### src/rtl/alu_status_handler.sv
// ALU status handler: tracks architectural Z/V/C/N flags and a saturating overflow counter,
// and raises a precise exception (cause + EPC) through a 4-phase req/ack handshake.
module alu_status_handler #(
  parameter int unsigned CNT_W      = 8,
  parameter logic [4:0]  CAUSE_OV   = 5'd12,
  parameter logic [4:0]  CAUSE_ADEL = 5'd4,
  parameter logic [4:0]  CAUSE_ADES = 5'd5,
  parameter logic [4:0]  CAUSE_DIVZ = 5'd15
) (
  input  logic             clk_i,
  input  logic             rst_ni,
  input  logic             status_valid_i,
  input  logic [7:0]       alu_status_i,
  input  logic             trap_ovf_en_i,
  input  logic             mem_access_i,
  input  logic             mem_write_i,
  input  logic             is_div_i,
  input  logic [31:0]      pc_i,
  input  logic             exc_ack_i,
  output logic             exc_req_o,
  output logic [4:0]       exc_cause_o,
  output logic [31:0]      epc_o,
  output logic [3:0]       flags_o,
  output logic [CNT_W-1:0] ovf_count_o,
  output logic             stall_o
);

  typedef enum logic [1:0] {StIdle, StPending, StRelease} state_e;

  state_e             state_q, state_d;
  logic               exc_req_q, exc_req_d;
  logic               stall_q, stall_d;
  logic [4:0]         cause_q, cause_d;
  logic [31:0]        epc_q, epc_d;
  logic [3:0]         flags_q, flags_d;
  logic [CNT_W-1:0]   cnt_q, cnt_d;

  logic addr_flt, divz_flt, ovf_flt, any_flt;
  logic [4:0] flt_cause;

  // Reserved status bits carry no meaning here.
  logic unused_rsvd;
  assign unused_rsvd = ^alu_status_i[1:0];

  // Fault qualification and priority: address > divide-by-zero > overflow.
  always_comb begin
    addr_flt  = alu_status_i[3] & mem_access_i;
    divz_flt  = alu_status_i[2] & is_div_i;
    ovf_flt   = alu_status_i[6] & trap_ovf_en_i;
    any_flt   = addr_flt | divz_flt | ovf_flt;
    flt_cause = CAUSE_OV;
    if (addr_flt) begin
      flt_cause = mem_write_i ? CAUSE_ADES : CAUSE_ADEL;
    end else if (divz_flt) begin
      flt_cause = CAUSE_DIVZ;
    end
  end

  // Next-state for handshake FSM and all registered outputs.
  always_comb begin
    state_d   = state_q;
    exc_req_d = exc_req_q;
    stall_d   = stall_q;
    cause_d   = cause_q;
    epc_d     = epc_q;
    flags_d   = flags_q;
    cnt_d     = cnt_q;
    unique case (state_q)
      StIdle: begin
        if (status_valid_i) begin
          // Overflow events are counted even when they trap.
          if (alu_status_i[6] && (cnt_q != {CNT_W{1'b1}})) begin
            cnt_d = cnt_q + CNT_W'(1);
          end
          if (any_flt) begin
            state_d   = StPending;
            exc_req_d = 1'b1;
            stall_d   = 1'b1;
            cause_d   = flt_cause;
            epc_d     = pc_i;
          end else begin
            flags_d = alu_status_i[7:4];
          end
        end
      end
      StPending: begin
        if (exc_ack_i) begin
          state_d   = StRelease;
          exc_req_d = 1'b0;
        end
      end
      StRelease: begin
        // Stay stalled until the ack drops, completing the 4-phase handshake.
        if (!exc_ack_i) begin
          state_d = StIdle;
          stall_d = 1'b0;
        end
      end
      default: begin
        state_d   = StIdle;
        exc_req_d = 1'b0;
        stall_d   = 1'b0;
      end
    endcase
  end

  // State and output registers with asynchronous abort on reset.
  always_ff @(posedge clk_i or negedge rst_ni) begin
    if (!rst_ni) begin
      state_q   <= StIdle;
      exc_req_q <= 1'b0;
      stall_q   <= 1'b0;
      cause_q   <= 5'd0;
      epc_q     <= 32'd0;
      flags_q   <= 4'd0;
      cnt_q     <= '0;
    end else begin
      state_q   <= state_d;
      exc_req_q <= exc_req_d;
      stall_q   <= stall_d;
      cause_q   <= cause_d;
      epc_q     <= epc_d;
      flags_q   <= flags_d;
      cnt_q     <= cnt_d;
    end
  end

  assign exc_req_o   = exc_req_q;
  assign stall_o     = stall_q;
  assign exc_cause_o = cause_q;
  assign epc_o       = epc_q;
  assign flags_o     = flags_q;
  assign ovf_count_o = cnt_q;

endmodule
### config.mk
export PLATFORM = asap7
export DESIGN_NAME = alu_status_handler
export DESIGN_NICKNAME = d
export VERILOG_FILES = /design/src/rtl/alu_status_handler.sv
export SDC_FILE = /design/constraint.sdc
export NUM_CORES = 1
export LEC_CHECK = 0
export BUFFER_PORTS_ARGS = -buffer_cell BUFx2_ASAP7_75t_R
export CORE_ASPECT_RATIO = 0.7
export CORE_MARGIN = 1.2
export CORE_UTILIZATION = 31
export CORNER = WC
export CTS_BUF_LIST = BUFx4_ASAP7_75t_R BUFx8_ASAP7_75t_R BUFx16f_ASAP7_75t_R
export CTS_CLUSTER_DIAMETER = 15
export CTS_CLUSTER_SIZE = 16
export DETAILED_ROUTE_END_ITERATION = 6
export PLACE_DENSITY_LB_ADDON = 0.3
export SYNTH_ARGS = -nofsm -noshare
export SYNTH_HDL_FRONTEND = slang
export SYNTH_SLANG_ARGS = --single-unit
### constraint.sdc
# times in ps, capacitances in fF
create_clock -name clk_i -period 496 [get_ports clk_i]
set_input_delay 49.6 -clock clk_i [delete_from_list [all_inputs] [get_ports clk_i]]
set_output_delay 49.6 -clock clk_i [all_outputs]
set_load 1 [all_outputs]
==> results of run 1 <==
metal layers:
layer	up-vias	wire, um
M4	54	97
M5	0	44
M6	0	0
M1	1007	-
M7	-	0
M2	1425	316
M3	164	314
power by group through the flow:
stage / Clock [mW] / Combinational, mW / Sequential [mW]
2_1_floorplan: 0 / 0.121 / 0.179
3_3_place_gp: 0 / 0.182 / 0.181
3_5_place_dp: 0 / 0.182 / 0.181
4_1_cts: 0.0473 / 0.184 / 0.178
5_1_grt: 0.0509 / 0.194 / 0.180
6_report: 0.0456 / 0.181 / 0.178
synthesized netlist by cell type, drive strengths merged:
master,count
INV,55
DFFASRHQN,52
AO21,39
AND3,35
BUF,14
NAND2,8
OA21,6
AND2,4
OR3,4
OR4,4
XNOR2,3
AND5,2
AO32,2
NOR2,2
AND4,1
AO222,1
AO22,1
AOI21,1
NAND3,1
OAI21,1
OR2,1
TIEHI,1
TIELO,1
XOR2,1
state kept, by name, indices dropped and copies added, names as in the netlist:
signal	flops
exc_req_o	1
epc_o	32
exc_cause_o	4
state_q	2
ovf_count_o	8
flags_o	4
stall_o	1
worst min-delay path by stage:
| stage | startpoint | slack (ps) | cells past startpoint | to |
|---|---|---|---|---|
| 3_3_place_gp | alu_status_i[7] | 90 | 2 | flags_o[3] |
| 3_5_place_dp | exc_ack_i | 89 | 2 | state_q[1] |
| 2_1_floorplan | rst_ni | 21 | 0 | epc_o[0] |
| 5_1_grt | pc_i[21] | 0.3 | 3 | epc_o[21] |
| 4_1_cts | rst_ni | 4 | 1 | ovf_count_o[5] |
| 6_report | rst_ni | 1 | 1 | ovf_count_o[4] |
cells by family after synthesis:
logic type                share of synthesized area [%]
buffers and inverters                             11.58
and+or+nand+nor                                   16.74
DFF                                               55.89
AOI/OAI and AO/OA                                 13.72
xor gates and xnor gates                          1.819
other                                            0.2480
metrics by stage:
stage	setup slack (ps)	area, um2
floorplan	142.0	37.50
global placement	82.20	45.11
detailed placement	79.74	45.11
CTS	73.95	46.07
global route	52.40	46.15
finish	71.60	46.15
layout make-up:
type                    instances  share of cell area (%)
inverters                      55                   5.213
clock buffers                   6                   1.327
repair buffers                105                   16.87
clock inverters                 1                  0.1264
well taps                      64                   4.044
flip-flops and latches         52                   42.72
tie cells                      53                   5.024
multi-input cells             117                   24.68
worst reg2reg max path, stage by stage (launching register included):
cell and delay, ps:
DFFASRHQNx1 131, AND3x4 87, NAND2x2 74, BUFx6f 60, AO21x2 45
what timing repair did:
action,4_1_cts,5_1_grt
hold buffers,4,1
endpoints found under the hold margin,4,1
endpoints found under the setup margin,0,0
==> impl_metrics.yaml, run 1 <==
cells_and_area:
  area_growth_pct: 30.84
  final_cell_mix: "BUFx2 (102), INVx1 (55), DFFASRHQNx1 (52), TIEHIx1 (52), AO21x1 (37)"
  fillCellCount: 596
  final_cell_count_no_fill: 453
  seq_area_um2: 19.71
  post-route-util_pct: 42.09
  layout_commonest_cell: "BUFx2"
  multi_input_area_um2: 11.39
  num_antenna_cells: 0
  nNetsFinal: 437
  drive_above_1_share_pct: 34.45
sta:
  rsz0062_at_grt: "false"
  fmax_mhz: 2356
  report.final.slew_viol_count: 0
  post-route-min-period_ps: 424.4
  tightest_slew_ps: 218.7
  period_share_pct: 85.57
  max_slew_margin_pct: 31.65
  finalClockSkew_ps: 4.968
  tns_ps: 0
  hold_viol: 0
  worst_hold_slack_ps: 1.364
  setup_viol: 0
critical_path:
  end_kind: "register"
  critPathCapture: "epc_o[27]"
  crit_chain: "AND3x4, NAND2x2, BUFx6f, AO21x2"
  crit_required_ps: 551
  reg2reg_slack_ps: 72
  r2r-end: "epc_o[27]"
  crit_arrival_ps: 480
  critPathMaxFanout: 28
  crit_path_start_kind: "register"
  critical_path_class: "reg -> reg"
  worstSetupStartpoint: "state_q[1]"
  cp_top_family: "simple AND/OR/NAND/NOR gates"
  path_depth: 4
  slowest_stage: "DFFASRHQNx1"
  crit_buf_inv: 1
  max_stage_delay_ps: 131
  reg2regPathDepth: 4
  r2r_start: "state_q[1]"
clock_tree:
  cts_max_path_buffers: 2
  root_buffer: "BUFx4"
  numClockSinks: 52
  clk_latency_ps: 82
  cts_buffers: 5
  postCtsSetupBuffers: 0
  cts.clk_slew.worst_paths_ps: 40
  htree_num_levels: 2
  cts_tree: "done"
  cts_resized: 0
power_and_ir_drop:
  pwr-share-seq_pct: 44.0
  switchingPower_uw: 132.5
  total_power_uw: 404.0
  switching_share_pct: 32.80
  p_clk_share_pct: 11.3
  p_int_uw: 271.1
  p_per_area_nw_per_um2: 8755
  p_comb_share_pct: 44.7
  irDropWorstVdd_mv: 1.563
  p_leak_nw: 405.5
yosys:
  synth_area_leaders: "DFFASRHQNx1 (56%), AO21x1 (9.2%), AND3x1 (8.4%)"
  synth.cell_area_um2: 35.27
  yosysUniqueCellTypes: 31
  syn_avg_cell_area_um2: 0.1470
  ys_seq_area_share_pct: 55.89
  synth.largest_area_cell: "DFFASRHQNx1"
  synth-seq-cells: 52
  synthCells: 240
  yosys_warnings: 1
  synth.top_cell.area_share_pct: 55.89
routing:
  route.vias.total: 2650
  drt-initial-drc-count: 84
  wl_per_cell_um: 1.706
  drc: 0
  vias_per_cell: 5.850
  antenna_left: 0
  dr.pass1.iters: 4
  wl_um: 773
die:
  dieArea_um2: 171.5
  die_height_um: 11.32
  start_util_pct: 32.17
  core_um2: 109.6
  die_x_um: 15.15
  row_count: 32
  io_pins: 99
global_route:
  grt_pass1_vias: 2572
  grt-busiest-layer: "M2"
  m4_usage_pct: 3.405
  grt_usage_pct: 5.703
  m3_usage_pct: 9.912
  grt_max_degree: 37
  grt_pass1_wl_mm: 1.252
  grt_remaining_overflow: 0
  grt_use_m2_pct: 12.83
placement:
  place_hpwl_um: 570
  dp.cells: 441
  port_buffers: 95
  place_congestion: 0.5262
min_path:
  min_path_type: "in -> async"
status:
  status: "finished clean"
job:
  maxCapViolations: 0
Power figures use the tool's default switching activity.
==> inputs of run 2 (changes only) <==
--- a/config.mk
+++ b/config.mk
@@ -14,7 +14,7 @@
 export CTS_CLUSTER_DIAMETER = 15
 export CTS_CLUSTER_SIZE = 16
 export DETAILED_ROUTE_END_ITERATION = 6
-export PLACE_DENSITY_LB_ADDON = 0.3
+export PLACE_DENSITY = 0.61
 export SYNTH_ARGS = -nofsm -noshare
 export SYNTH_HDL_FRONTEND = slang
 export SYNTH_SLANG_ARGS = --single-unit
==> run 2 against run 1 <==
Count of clock-buffer cells in the layout rose by 1. Total power rose by 2.5%. Design area rose by 0.41%. Critical path type unchanged. Critical endpoint is now exc_cause_o[1]. Largest cell class unchanged. Highest routed layer unchanged.
==> impl_metrics.yaml, run 2 (same netlist as run 1, synthesis figures left out) <==
status:
  status: "finished clean"
sta:
  post-route-min-period_ps: 422.6
  period_share_pct: 85.19
  report.final.slew_viol_count: 0
  fmax_mhz: 2367
  setup_viol: 0
  hold_viol: 0
  tns_ps: 0
  tightest_slew_ps: 230.8
  rsz0062_at_grt: "false"
  finalClockSkew_ps: 6.555
  max_slew_margin_pct: 27.86
routing:
  vias_per_cell: 5.909
  wl_per_cell_um: 1.748
  dr.pass1.iters: 4
  drc: 0
  route.vias.total: 2677
  antenna_left: 0
  wl_um: 792
  drt-initial-drc-count: 85
global_route:
  grt_max_degree: 37
  grt_usage_pct: 5.732
  grt_pass1_vias: 2603
  grt_pass1_wl_mm: 1.252
  grt_remaining_overflow: 0
clock_tree:
  cts_buffers: 5
  root_buffer: "BUFx4"
  htree_num_levels: 2
  numClockSinks: 52
  cts_max_path_buffers: 2
  clk_latency_ps: 84
  cts.clk_slew.worst_paths_ps: 44
  postCtsSetupBuffers: 0
  cts_tree: "done"
job:
  maxCapViolations: 0
cells_and_area:
  fillCellCount: 584
  area_growth_pct: 31.38
  final_cell_mix: "BUFx2 (101), INVx1 (55), DFFASRHQNx1 (52), TIEHIx1 (52), AO21x1 (37)"
  drive_above_1_share_pct: 34.45
  final_cell_count_no_fill: 453
  nNetsFinal: 436
  layout_commonest_cell: "BUFx2"
  post-route-util_pct: 42.26
  largest_register_ffs: 32
  num_antenna_cells: 0
power_and_ir_drop:
  p_leak_nw: 409.8
  irDropWorstVdd_mv: 1.985
  p_per_area_nw_per_um2: 8938
critical_path:
  r2r_start: "state_q[1]"
  crit_required_ps: 554
  reg2reg_slack_ps: 73
  reg2regPathDepth: 4
  end_kind: "register"
  critPathMaxFanout: 22
  critical_path_class: "reg -> reg"
  crit_arrival_ps: 480
  crit_path_start_kind: "register"
  r2r-end: "exc_cause_o[1]"
die:
  core_um2: 109.6
  io_pins: 99
  dieArea_um2: 171.5
  row_count: 32
  die_height_um: 11.32
  start_util_pct: 32.17
  die_x_um: 15.15
min_path:
  min_path_type: "in -> async"
placement:
  dp.cells: 441
  port_buffers: 95
  place_hpwl_um: 593.4
  place_congestion: 0.5147
-- run 2: cell types whose count changed in the layout (fill, tap and decap cells not counted) --
cell   delta
BUFx8     +2
INVx3     +1
BUFx2     -1
BUFx4     -1
INVx2     -1
-- run 2: how the worst max path moves through the flow --
| stage | slack, ps | cells past startpoint | from | end |
|---|---|---|---|---|
| finish | 73 | 4 | state_q[1] | exc_cause_o[1] |
| detailed placement | 81 | 4 | state_q[1] | exc_cause_o[1] |
| global route | 59 | 4 | state_q[1] | exc_cause_o[1] |
| floorplan | 142 | 5 | state_q[0] | exc_cause_o[3] |
| global placement | 83 | 4 | state_q[1] | exc_cause_o[1] |
| CTS | 75 | 4 | state_q[1] | exc_cause_o[1] |
-- run 2: where the power goes --
part / total [mW] / leakage (nW) / switching, mW / internal, mW
combinational: 0.181 / 269 / 0.0858 / 0.0949
clock: 0.0556 / 15.9 / 0.0300 / 0.0256
sequential: 0.178 / 125 / 0.0190 / 0.158
total: 0.414 / 410 / 0.135 / 0.279
-- run 2: final cells by class --
cell class / count / area, um2 / share of cell area (%)
clock buffers: 7 / 0.8602 / 1.857
tie cells: 53 / 2.318 / 5.003
clock inverters: 1 / 0.07290 / 0.1573
multi-input cells: 117 / 11.39 / 24.58
inverters: 55 / 2.406 / 5.192
well taps: 64 / 1.866 / 4.028
flip-flops and latches: 52 / 19.71 / 42.54
repair buffers: 104 / 7.713 / 16.65
-- run 2: repair_timing --
item | in CTS | in global routing
endpoints found under the hold margin | 4 | 0
gates resized for setup | 0 | 0
setup endpoints to repair | 0 | 0
hold buffers | 4 | 0
-- run 2: routing by layer --
metal  track usage [%]  routed length (um)
M2               13.42                 335
M4               3.359                 102
M6                   0                   0
M7                   0                   0
M5               1.789                  37
M3               9.764                 316
-- run 2: through the flow --
stage / worst slack [ps] / hold WS (ps) / power, mW / instance area, um2
global placement: 82.63 / 88.94 / 0.3626 / 45.11
detailed placement: 81.17 / 89.36 / 0.3634 / 45.11
CTS: 74.55 / 2.203 / 0.4193 / 46.34
global route: 58.60 / 0.1732 / 0.4346 / 46.34
finish: 73.44 / 2.003 / 0.4141 / 46.34
floorplan: 142.0 / 21.35 / 0.3004 / 37.50
-- run 2: critical path: stages (launching register included) --
cell	delay (ps)
DFFASRHQNx1	133
AND3x4	82
NAND2x2	72
BUFx6f	59
AO22x2	40
==> inputs of run 3 (changes only) <==
--- a/config.mk
+++ b/config.mk
@@ -8,13 +8,13 @@
 export BUFFER_PORTS_ARGS = -buffer_cell BUFx2_ASAP7_75t_R
 export CORE_ASPECT_RATIO = 0.7
 export CORE_MARGIN = 1.2
-export CORE_UTILIZATION = 31
+export CORE_UTILIZATION = 45
 export CORNER = WC
 export CTS_BUF_LIST = BUFx4_ASAP7_75t_R BUFx8_ASAP7_75t_R BUFx16f_ASAP7_75t_R
 export CTS_CLUSTER_DIAMETER = 15
 export CTS_CLUSTER_SIZE = 16
 export DETAILED_ROUTE_END_ITERATION = 6
-export PLACE_DENSITY = 0.61
+export PLACE_DENSITY = 0.8
 export SYNTH_ARGS = -nofsm -noshare
 export SYNTH_HDL_FRONTEND = slang
 export SYNTH_SLANG_ARGS = --single-unit
==> run 3 against run 2 <==
Setup slack worse by 3.5 ps. Sequential share of layout area rose by 0.64 points. Non-clock buffer count unchanged. Design area is 1.5% lower. Critical path type unchanged. Combinational power about the same. Register-to-register slack worse by 4 ps. Utilization increased by 19 points. Die area fell by 26%. Critical path depth did not move. Sequential power about the same. Wire length is 4.5% lower. Via count down 0.60%.
==> impl_metrics.yaml, run 3 (same netlist as run 1, synthesis figures left out) <==
power_and_ir_drop:
  pwr-share-seq_pct: 44.4
  p_clk_share_pct: 11.1
  switching_share_pct: 33.31
  irDropWorstVdd_mv: 3.129
  switchingPower_uw: 134.3
  p_comb_share_pct: 44.5
  p_int_uw: 268.6
  p_per_area_nw_per_um2: 8836
  p_leak_nw: 402.5
routing:
  antenna_left: 0
  dr_wl_m4_um: 106
  m2_length_um: 291
  wl_um: 756
  route.vias.total: 2661
  drc: 0
  wl_m3_um: 318
  drt-initial-drc-count: 59
  vias_per_cell: 6.048
  wl_per_cell_um: 1.718
  dr.pass1.iters: 4
cells_and_area:
  layout_commonest_cell: "BUFx2"
  final_cell_mix: "BUFx2 (101), INVx1 (55), DFFASRHQNx1 (52), TIEHIx1 (52), AO21x1 (37)"
  fillCellCount: 417
  drive_above_1_share_pct: 34.28
  nNetsFinal: 436
  largest_register_ffs: 32
  final_cell_count_no_fill: 440
  area_growth_pct: 29.43
  num_antenna_cells: 0
placement:
  place_congestion: 0.5562
  dp.cells: 428
  place_hpwl_um: 581.6
  port_buffers: 95
sta:
  finalClockSkew_ps: 6.536
  tightest_slew_ps: 190.7
  hold_viol: 0
  setup_viol: 0
  max_slew_margin_pct: 40.42
  period_share_pct: 85.91
  fmax_mhz: 2347
  rsz0062_at_grt: "false"
  tns_ps: 0
  post-route-min-period_ps: 426.1
  report.final.slew_viol_count: 0
global_route:
  grt_max_degree: 38
  grt_pass1_vias: 2519
  grt-busiest-layer: "M2"
  grt_usage_pct: 7.242
  grt_pass1_wl_mm: 1.200
  grt_use_m2_pct: 16.73
  m4_usage_pct: 3.637
  m3_usage_pct: 12.92
  grt_remaining_overflow: 0
critical_path:
  crit_arrival_ps: 485
  critical_path_class: "reg -> reg"
  end_kind: "register"
  reg2reg_slack_ps: 70
  crit_path_start_kind: "register"
  crit_required_ps: 555
  critPathMaxFanout: 37
status:
  status: "finished clean"
clock_tree:
  root_buffer: "BUFx4"
  numClockSinks: 52
  htree_num_levels: 2
  cts_tree: "done"
  postCtsSetupBuffers: 0
  cts_buffers: 5
  clk_latency_ps: 84
  cts_max_path_buffers: 2
  cts.clk_slew.worst_paths_ps: 44
job:
  maxCapViolations: 0
min_path:
  min_path_type: "in -> reg"
die:
  die_x_um: 12.98
  row_count: 26
  start_util_pct: 47.71
  io_pins: 99
  core_um2: 73.92
  die_height_um: 9.807
  dieArea_um2: 127.3
==> run 3: changes by cell type in the layout (fill, tap and decap cells not counted), sizes merged <==
cell	delta
BUF	-2
INV	+1
==> run 3: critical path: stages, from the launching register on <==
cell and delay (ps):
DFFASRHQNx1 126, AND3x4 66, BUFx2 106, AND2x2 67
OA21x2 33
==> run 3: layer usage <==
layer,up-vias,part of all wire (%)
M3,201,42
M4,47,14
M6,0,0
M2,1408,38
M1,1005,-
M7,-,0
M5,0,5.3
==> run 3: layout make-up <==
cell class | instances | area [um2] | area share, %
sequential | 52 | 19.71 | 43.18
multi-input combinational | 117 | 11.39 | 24.94
timing repair buffer | 104 | 7.655 | 16.77
inverter | 55 | 2.406 | 5.270
tie | 53 | 2.318 | 5.078
tap | 52 | 1.516 | 3.322
clock buffer | 5 | 0.5103 | 1.118
clock inverter | 2 | 0.1458 | 0.3194
==> run 3: timing repair <==
action | in CTS | in global routing
hold buffers | 5 | 0
gates resized for setup | 0 | 0
hold endpoints to repair | 29 | 0
==> run 3: worst paths after layout <==
kind,startpoint,to,cells past startpoint
hold / removal,pc_i[2],epc_o[2],3
max in group asynchronous,rst_ni,epc_o[29],3
setup / recovery,state_q[0],exc_cause_o[0],4
hold reg to reg,ovf_count_o[6],ovf_count_o[7],1
min in group asynchronous,rst_ni,epc_o[4],2
setup reg to reg,state_q[0],exc_cause_o[0],4
==> run 3: power by group through the flow <==
stage / Clock [mW] / Sequential [mW] / Combinational [mW]
finish: 0.0448 / 0.179 / 0.180
global route: 0.0478 / 0.182 / 0.192
CTS: 0.0455 / 0.179 / 0.182
detailed placement: 0 / 0.182 / 0.180
global placement: 0 / 0.181 / 0.179
floorplan: 0 / 0.179 / 0.121
==> run 3: stage by stage <==
step / utilization, % / setup slack (ps) / hold slack [ps] / cell area [um2] / power (mW)
final: 61.76 / 69.89 / 5.435 / 45.65 / 0.4034
after global routing: 61.76 / 55.15 / 4.217 / 45.65 / 0.4209
after CTS: 61.76 / 67.73 / 5.876 / 45.65 / 0.4062
after detailed placement: 60.37 / 72.80 / 87.25 / 44.63 / 0.3620
after global placement: 60.37 / 76.83 / 86.76 / 44.63 / 0.3594
after floorplan: - / 142.0 / 21.35 / 37.50 / 0.3004
